## config.mk

```make
export PLATFORM = asap7
export DESIGN_NAME = term_loopback_cfg
export DESIGN_NICKNAME = d
export VERILOG_FILES = /design/src/rtl/term_loopback_cfg.sv
export SDC_FILE = /design/constraint.sdc
export NUM_CORES = 1
export LEC_CHECK = 0
export BUFFER_PORTS_ARGS = -buffer_cell BUFx2_ASAP7_75t_R
export CORE_UTILIZATION = 59
export CORNER = WC
export CTS_BUF_LIST = BUFx2_ASAP7_75t_R
export DETAILED_ROUTE_END_ITERATION = 8
export PLACE_DENSITY_LB_ADDON = 0.05
export SKIP_CTS_REPAIR_TIMING = 1
export SLEW_MARGIN = 15
export SYNTH_ARGS = -nofsm -noshare
export SYNTH_HDL_FRONTEND = slang
export SYNTH_SLANG_ARGS = --single-unit
export TNS_END_PERCENT = 100
```

## constraint.sdc

```tcl
# times in ps, capacitances in fF
create_clock -name UserCLK -period 692 [get_ports UserCLK]
set_clock_uncertainty 5 [all_clocks]
set_input_delay 69.2 -clock UserCLK [delete_from_list [all_inputs] [get_ports UserCLK]]
set_output_delay 69.2 -clock UserCLK [all_outputs]
set_load 5 [all_outputs]
```

## src/rtl/term_loopback_cfg.sv

```systemverilog
// term_loopback_cfg: north-edge terminal tile looping wires back south with per-wire frame-configured modes
module term_loopback_cfg #(
   parameter int WIRES = 16,
   parameter int FrameBitsPerRow = 32,
   parameter int MaxFramesPerCol = 20
) (
   input  logic                       UserCLK,
   input  logic                       UserRST,
   output logic                       UserCLKo,
   input  logic [FrameBitsPerRow-1:0] FrameData,
   input  logic [MaxFramesPerCol-1:0] FrameStrobe,
   output logic [MaxFramesPerCol-1:0] FrameStrobe_O,
   input  logic [WIRES-1:0]           N_END,
   output logic [WIRES-1:0]           S_BEG,
   input  logic                       PatternEn,
   input  logic                       ClearStatus,
   output logic [WIRES-1:0]           ToggleSeen
);
   localparam int ConfigFrames = (2 * WIRES + FrameBitsPerRow - 1) / FrameBitsPerRow;
   localparam int CfgBits = 2 * WIRES;
   generate
      if (ConfigFrames > MaxFramesPerCol) begin : g_cfg_overflow
         $error("ConfigFrames exceeds MaxFramesPerCol");
      end
   endgenerate
   logic [CfgBits-1:0] cfg;
   logic [WIRES-1:0]   samp;
   logic [WIRES-1:0]   pat;
   assign UserCLKo      = UserCLK;
   assign FrameStrobe_O = FrameStrobe;
   // Only the mode bits of the frame bank are kept; the unused tail of the last frame is never read
   always_ff @(posedge UserCLK)
      if (UserRST)
         cfg <= '0;
      else
         for (int j = 0; j < CfgBits; j++)
            if (FrameStrobe[j / FrameBitsPerRow]) cfg[j] <= FrameData[j % FrameBitsPerRow];
   // Free-running input sample, pattern counter and sticky activity flags (set beats clear)
   always_ff @(posedge UserCLK)
      if (UserRST) begin
         samp       <= '0;
         pat        <= '0;
         ToggleSeen <= '0;
      end else begin
         samp       <= N_END;
         pat        <= PatternEn ? pat + WIRES'(1) : pat;
         ToggleSeen <= (ClearStatus ? '0 : ToggleSeen) | (N_END ^ samp);
      end
   // Per-wire mode mux: 00 pass-through, 01 registered, 10 low, 11 pattern
   always_comb begin
      S_BEG = '0;
      for (int i = 0; i < WIRES; i++)
         S_BEG[i] = cfg[2*i+1] ? (cfg[2*i] & pat[i]) : (cfg[2*i] ? samp[i] : N_END[i]);
   end
endmodule
```

# Word level (Yosys, flattened, before mapping)
# Index checks and enable logic that the tools add are counted.
[word_totals] regBits=80 output_inout_bits=53
[classes] addsub=1 muxes=33 n_bitwise=18
[ops] cell="two-way mux 1 bit" n=32
[ops] cell="adder 16 x 1 -> 16 bit (second input constant)" n=1
[ops] cell="bitwise AND 1 bit" n=16
[ops] cell="two-way mux 16 bit" n=1
[ops] cell="OR 16 bit" n=1
[ops] cell="bitwise XOR 16 bit" n=1

# Depth between registers and ports, before layout
# Gate-level depths: netlist of run 1.
[logic_depth] ltp_word=2 ltp_mapped=6 mapped_depth_nobuf=4

==> results.toml, run 1 <==
[power]
power_frac_comb = 0.217
p_switching_uw = 66.27
power.leakage_uw = 0.7210
irDropWorstVdd_mv = 1.202
switching_share = 0.2987
power_uw = 221.8
seq_power_share = 0.538
power_per_cell_area_mw_per_mm2 = 3490
p_clk_frac = 0.245
cellInternalPower_uw = 154.8

[clocking]
h-tree-depth = 3
clk_pin_slew_ps = 58
numCtsBuffers = 9
insertion_delay_ps = 97
cts_max_path_buffers = 2
cts_tree = "done"
root_buffer = "BUFx2"

[placed_design]
globalplace.congestion = 0.5145
portBuffers = 86
dpl.hpwl_um = 603.8

[synthesis]
synth_top_area_share = 0.4196
ys_types = 21
synth_area_leaders = "DFFHQNx1, BUFx2, NAND2x1"
yosysSeqAreaShare = 0.4196
yosys_warnings = 1
syn_nets = 517
syn_area_per_cell_sq_um = 0.1249
synth_top_area_cell = "DFFHQNx1"
synth_cells = 445
syn_area_sq_um = 55.59
ys_ff_latch = 80

[grt]
grt_max_degree = 81
grt.overflow.total = 0
track_usage = 0.07549
grt_pass1_vias = 3340
grt_pass1_wl_um = 1368

[setup_path]
critPathBufInv = 3
critPathRequiredTime_ps = 618
reg2reg_depth = 4
worstPathCellList = "BUFx2 > BUFx2 > BUFx2"
crit_path_frequent_cell = "BUFx2"
path_class = "clock port to output port"
path_max_fanout = 12
cp_slowest_cell = "BUFx2"
arrival_ps = 494
cp-start-kind = "clock port"
cp.depth = 3
end_kind = "output port"
crit_family = "buffers and inverters"
cpPeakStageDelay_ps = 55

[timing]
grt_setup_unrepaired = "false"
worstMarginPinSlew_ps = 208.1
finalSetupTns_ps = 0
slew-limit-headroom = 0.3496
final_hold_viol_count = 0
setup_violations = 0
drv_slew = 0

[cells_and_area]
fillers = 514
n_antenna_cell = 0
finalNetCount = 590
drive_gt1_frac = 0.4990
area_growth_pct = 14.34

[route]
wire_per_inst_um = 1.474
drc_errors = 0
dr.pass1.iters = 3
drt_iter0_markers = 94
vias = 3591
wl_um = 874
ant_nets = 0
routed_via_density = 6.056

[hold_path]
min_path_cells = 2
holdCritPathClass = "primary input to flop"

[flow_run]
maxCapViolations = 0

[outcome]
status = "finished clean"

[floorplan]
start_util = 0.6086
rows = 35
dieWidth_um = 11.71
die_area_sq_um = 137.1
io_pins = 125
core_area_sq_um = 91.34
die_h_um = 11.71
[path summary, 6_finish.rpt]
kind | start | slack [ps] | to
setup / recovery | UserCLK | 123 | UserCLKo
hold / removal | FrameData[24] | 8 | cfg[24]
setup reg to reg | pat[0] | 310 | pat[14]
hold reg to reg | pat[7] | 81 | pat[7]
[final cells by class]
cell class                      instances  area, sq um  share of cell area
Multi-Input combinational cell        243        24.70              0.3885
Timing Repair Buffer                  133        10.05              0.1580
Tap cell                               70        2.041             0.03211
Inverter                               50        2.245             0.03532
Clock inverter                          5       0.3353            0.005275
Clock buffer                           12       0.8748             0.01376
Sequential cell                        80        23.33              0.3670
[sequential cells by signal, summed over array words and instances, names as in the netlist]
signal and cells:
samp 16, pat 16, cfg 32, ToggleSeen 16
[kinds of logic after synthesis]
kind of cell              share of synthesized area
and+or+nand+nor                              0.2132
AOI/OAI and AO/OA                            0.1671
DFF                                          0.4196
buffers and inverters                        0.1361
xor gates and xnor gates                    0.06399
[power by group through the flow]
stage / clock [uW] / combinational [uW] / sequential [uW]
after floorplan: 4.09 / 40.8 / 123
after global placement: 4.09 / 44.3 / 124
after detailed placement: 4.09 / 44.7 / 124
after CTS: 55.0 / 44.8 / 119
after global routing: 58.6 / 50.6 / 120
final: 54.3 / 48.2 / 119
[placed cells by master (no fill, tap or decap), types with 2 or more instances in the layout]
cell type	netlist	layout
AND2x2	22	22
AND3x1	22	22
AO21x1	18	18
BUFx2	70	143
DFFHQNx1	80	80
INVx1	49	48
INVx2	1	2
INVx3	0	5
NAND2x1	52	52
NOR2x1	17	17
OA211x2	34	34
OA21x2	31	31
OAI21x1	4	4
OR2x2	2	2
OR3x1	7	7
OR4x1	7	7
OR5x1	4	4
XNOR2x1	2	2
XNOR2x2	20	20
[per-stage QoR]
stage | instances | setup WS (ps) | util | area (sq um) | hold slack [ps]
after floorplan | 445 | 235.3 | - | 55.59 | 75.14
final | 593 | 123.4 | 0.6959 | 63.57 | 8.003
after global routing | 593 | 112.7 | 0.6959 | 63.57 | 0.01094
after global placement | 530 | 235.3 | 0.6421 | 58.66 | 80.12
after CTS | 546 | 120.9 | 0.6546 | 59.79 | -13.23
after detailed placement | 530 | 235.3 | 0.6421 | 58.66 | 82.55
[layer usage]
| layer | vias up | global-route usage | wire (um) |
|---|---|---|---|
| M1 | 1535 | - | - |
| M7 | - | 0 | 0 |
| M4 | 94 | 0.02939 | 67 |
| M2 | 1814 | 0.1626 | 344 |
| M6 | 0 | 0.0009294 | 0 |
| M5 | 4 | 0.04534 | 63 |
| M3 | 144 | 0.1361 | 397 |
[cells in the mapped netlist, drive strengths merged]
library cell / n
DFFHQN: 80
BUF: 72
NAND2: 52
INV: 50
OA211: 34
OA21: 31
AND2: 22
AND3: 22
XNOR2: 22
AO21: 18
NOR2: 17
OR3: 7
OR4: 7
OAI21: 4
OR5: 4
OR2: 2
AOI21: 1
Power figures use the tool's default switching activity.
==> run 2: changes to the inputs <==
--- a/config.mk
+++ b/config.mk
@@ -5,8 +5,9 @@
 export SDC_FILE = /design/constraint.sdc
 export NUM_CORES = 1
 export LEC_CHECK = 0
+export ABC_AREA = 1
 export BUFFER_PORTS_ARGS = -buffer_cell BUFx2_ASAP7_75t_R
-export CORE_UTILIZATION = 59
+export CORE_UTILIZATION = 49
 export CORNER = WC
 export CTS_BUF_LIST = BUFx2_ASAP7_75t_R
 export DETAILED_ROUTE_END_ITERATION = 8
==> constraint.sdc (replaced) <==
# times in ps, capacitances in fF
create_clock -name UserCLK -period 490 [get_ports UserCLK]
set_clock_uncertainty 5 [all_clocks]
set_input_delay 49 -clock UserCLK [delete_from_list [all_inputs] [get_ports UserCLK]]
set_output_delay 49 -clock UserCLK [all_outputs]
set_load 5 [all_outputs]
==> run 2 against run 1 <==
Net effect: sequential power rose by 37%; global-route usage is 0.11 points higher; clock power grew 39%; final cell count increased by 15%; critical endpoint unchanged.
==> results.toml, run 2 <==
[outcome]
status = "finished clean"

[power]
power.leakage_uw = 0.7916
power_per_cell_area_mw_per_mm2 = 4486
irDropWorstVdd_mv = 2.372

[timing]
finalSetupTns_ps = 0
final_hold_viol_count = 0
worstMarginPinSlew_ps = 189.0
setup_violations = 0
grt_setup_unrepaired = "false"
drv_slew = 0
finalHoldWorstSlack_ps = 9.814
slew-limit-headroom = 0.4092

[placed_design]
portBuffers = 86
globalplace.congestion = 0.5199
dpl.hpwl_um = 712.2

[route]
drt_iter0_markers = 95
drc_errors = 0
dr.pass1.iters = 4
wl_m2_um = 422
m3WireLength_um = 476
wire_per_inst_um = 1.542
routed_via_density = 6.051
ant_nets = 0
vias = 4133
wl_m4_um = 94
wl_um = 1053

[floorplan]
core_area_sq_um = 112.6
dieWidth_um = 12.72
start_util = 0.5003
die_area_sq_um = 161.8
die_h_um = 12.72
rows = 39
io_pins = 125

[flow_run]
maxCapViolations = 0

[cells_and_area]
layout_commonest_cell = "BUFx2"
drive_gt1_frac = 0.5719
fillers = 624
area_growth_pct = 23.66
largest_reg_flops = 32
n_antenna_cell = 0
layout_common_cells = "BUFx2, OA21x2, DFFHQNx1"
regMostFlops = "cfg"
finalNetCount = 673

[synthesis]
syn_area_per_cell_sq_um = 0.1243
syn_nets = 525
synth_area_leaders = "DFFHQNx1, OA21x2, BUFx2"
ys_top_cells_by_count = "OA21x2, DFFHQNx1, INVx1"
syn_area_sq_um = 56.32
yosysSeqAreaShare = 0.4142
synth_top_area_share = 0.4142
synth_cells = 453
ys.flop_type = "DFFHQNx1"
synth_top_area_cell = "DFFHQNx1"
ys_ff_latch = 80
async_flop_share = 0
synth_most_common_cell = "OA21x2"
yosys_warnings = 1
ys_types = 24

[grt]
grt_pass1_wl_um = 1627
track_usage = 0.07659
grt_max_degree = 39
grt_pass1_vias = 3656
grt.overflow.total = 0

[clocking]
root_buffer = "BUFx2"
cts_tree = "done"
cts_max_path_buffers = 2
insertion_delay_ps = 100
numCtsBuffers = 9
h-tree-depth = 3
clk_pin_slew_ps = 62

[setup_path]
path_class = "clock port to output port"
critPathRequiredTime_ps = 436
cp-start-kind = "clock port"
arrival_ps = 392
end_kind = "output port"
path_max_fanout = 11

[hold_path]
holdCritPathClass = "primary input to flop"
-- run 2: changes by cell type after synthesis, sizes merged, moves of 16 or more --
cell / change
BUF: -19
OA211: -34
AO32: +16
XNOR2: -21
OA21: +67
NOR2: +18
INV: +23
NAND2: -17
-- run 2: layout make-up --
| type | count | area, sq um | area share |
|---|---|---|---|
| multi-input cells | 247 | 25.76 | 0.3699 |
| well taps | 78 | 2.274 | 0.03266 |
| clock buffers | 12 | 0.8748 | 0.01256 |
| clock inverters | 4 | 0.2479 | 0.003559 |
| flip-flops and latches | 80 | 23.33 | 0.3349 |
| repair buffers | 189 | 13.87 | 0.1991 |
| inverters | 73 | 3.295 | 0.04731 |
-- run 2: logic make-up after synthesis --
| family | synth area share |
|---|---|
| AO/OA/AOI/OAI | 0.2772 |
| buffers and inverters | 0.1284 |
| AND/OR/NAND/NOR | 0.1773 |
| flip-flops | 0.4142 |
| XOR/XNOR | 0.002848 |
-- run 2: final timing paths --
| path | cells after the start | end | from | slack [ps] |
|---|---|---|---|---|
| worst max register to register | 6 | pat[7] | pat[1] | 157 |
| worst min register to register | 1 | pat[2] | pat[2] | 89 |
| worst min-delay path | 4 | ToggleSeen[8] | N_END[8] | 10 |
| worst max-delay path | 3 | UserCLKo | UserCLK | 44 |
-- run 2: worst max-delay path, stage by stage --
cell and delay [ps]:
BUFx2 39, BUFx2 54, BUFx2 51
-- run 2: power breakdown --
part	total [uW]	switching (uW)	internal, uW
registers	163	4.28	159
clock network	75.6	54.3	21.3
logic	73.4	34.7	38.1
-- run 2: stage by stage --
step                        util  instance area, sq um  setup slack [ps]  power, uW  std cells
after floorplan                -                 56.32             154.5      230.7        453
after global placement    0.5439                 61.24             144.5      237.8        567
after detailed placement  0.5439                 61.24             141.7      238.3        567
after CTS                 0.5532                 62.29             39.98      303.8        582
after global routing      0.6186                 69.65             32.15      323.2        683
final                     0.6186                 69.65             44.02      312.5        683
-- run 2: metal layers --
metal | global-route usage | part of all wire
M2 | 0.1687 | 0.40
M3 | 0.1368 | 0.45
M4 | 0.03540 | 0.089
M5 | 0.03908 | 0.057
M6 | 0.0003836 | 0
M7 | 0 | 0
==> run 3: changes to the inputs <==
==> constraint.sdc (replaced) <==
# times in ps, capacitances in fF
create_clock -name UserCLK -period 490 [get_ports UserCLK]
set_clock_uncertainty 5 [all_clocks]
set_input_delay 24.5 -clock UserCLK [delete_from_list [all_inputs] [get_ports UserCLK]]
set_output_delay 24.5 -clock UserCLK [all_outputs]
set_load 5 [all_outputs]
==> run 3 against run 2 <==
Net effect: the run now ends with hold timing unresolved; total power up 0.23%; die area unchanged; worst hold slack lost 63 ps; first-iteration DRC count shrank 29%; cell area rose by 1.5%; sequential power about the same; clock-buffer cell count is 1 higher; non-clock buffer count increased by 16; final cell count is 2.2% higher; global-route usage about the same; core utilization up 0.96 points; critical path depth unchanged.
==> results.toml, run 3 (synthesis gave the netlist of run 2 again) <==
[power]
power_uw = 313.2
power_frac_comb = 0.241
power.leakage_uw = 0.8242
p_switching_uw = 92.10
power_per_cell_area_mw_per_mm2 = 4428
p_clk_frac = 0.236
switching_share = 0.2941
irDropWorstVdd_mv = 2.247
cellInternalPower_uw = 220.3
seq_power_share = 0.522

[cells_and_area]
regArea_sq_um = 23.33
layout_commonest_cell = "BUFx2"
area_growth_pct = 25.57
finalNetCount = 689
largest_reg_flops = 32
layout_common_cells = "BUFx2, OA21x2, DFFHQNx1"
drive_gt1_frac = 0.5839
n_antenna_cell = 0
fillers = 637
regMostFlops = "cfg"
multi_input_area_sq_um = 25.76

[outcome]
status = "finished, violations left"
violations = "hold timing"

[setup_path]
arrival_ps = 392
end_kind = "output port"
cp-start-kind = "clock port"
critPathRequiredTime_ps = 461
cpPeakStageDelay_ps = 54
path_max_fanout = 11
path_class = "clock port to output port"
crit_path_frequent_cell = "BUFx2"
worstPathCellList = "BUFx2 > BUFx2 > BUFx2"
cp_slowest_cell = "BUFx2"

[floorplan]
dieWidth_um = 12.72
io_pins = 125
start_util = 0.5003
die_area_sq_um = 161.8
core_area_sq_um = 112.6
die_h_um = 12.72
rows = 39

[grt]
grt.overflow.total = 0
grt_max_degree = 33
grt_pass1_vias = 3668
grt_pass1_wl_um = 1607
track_usage = 0.07654

[route]
drc_errors = 0
wl_um = 1073
wl_m2_um = 435
m3WireLength_um = 476
wire_per_inst_um = 1.537
wl_m4_um = 90
ant_nets = 0
drt_iter0_markers = 67
routed_via_density = 6.044
dr.pass1.iters = 3
vias = 4219

[clocking]
root_buffer = "BUFx2"
clk_pin_slew_ps = 59
h-tree-depth = 3
cts_max_path_buffers = 2
insertion_delay_ps = 100
numCtsBuffers = 9
cts_tree = "done"

[hold_path]
holdCritPathClass = "primary input to flop"

[timing]
setup_violations = 0
worstMarginPinSlew_ps = 189.4
slew-limit-headroom = 0.4083
finalSetupTns_ps = 0
final_hold_viol_count = 21
finalHoldWorstSlack_ps = -52.90
drv_slew = 0
grt_setup_unrepaired = "false"

[placed_design]
globalplace.congestion = 0.5262
dpl.hpwl_um = 711
portBuffers = 86

[flow_run]
maxCapViolations = 0
==> run 3: critical path, delay by kind of cell <==
family | cells | cell delay [ps]
buffers and inverters | 3 | 145
==> run 3: power groups by stage <==
stage               Combinational [uW]  Sequential [uW]  Clock [uW]
floorplan                         55.8              169        5.77
global placement                  62.4              170        5.77
detailed placement                62.8              170        5.77
CTS                               63.1              164        75.8
global route                      79.5              164        80.9
finish                            75.6              164        74.1
==> run 3: area by class of cell <==
class / instances / share of cell area
timing repair buffer: 205 / 0.2121
clock inverter: 2 / 0.001649
sequential: 80 / 0.3298
inverter: 73 / 0.04659
clock buffer: 13 / 0.01340
tap: 78 / 0.03216
multi-input combinational: 247 / 0.3643
==> run 3: final timing paths <==
| kind | from | end | slack [ps] | depth (start not counted) |
|---|---|---|---|---|
| min reg2reg | pat[11] | pat[11] | 90 | 1 |
| max | UserCLK | UserCLKo | 69 | 3 |
| max reg2reg | pat[1] | pat[7] | 157 | 6 |
| min | N_END[10] | samp[10] | -53 | 2 |
==> run 3: stage by stage <==
stage          hold slack, ps  std cells  cell area, sq um  utilization  setup slack [ps]
4_1_cts                -61.70        581             62.20       0.5524             63.42
5_1_grt                -63.16        698             70.73       0.6282             55.24
6_report               -52.90        698             70.73       0.6282             68.72
3_5_place_dp            44.10        567             61.21       0.5436             157.9
3_3_place_gp            44.10        567             61.21       0.5436             161.8
2_1_floorplan           12.50        453             56.32            -             179.0
==> run 3: routing by layer <==
layer,track usage,up-vias,part of all wire
M6,0.0003836,0,0
M4,0.03296,103,0.084
M1,-,1764,-
M7,0,-,0
M3,0.1312,172,0.44
M5,0.04539,2,0.065
M2,0.1718,2178,0.41
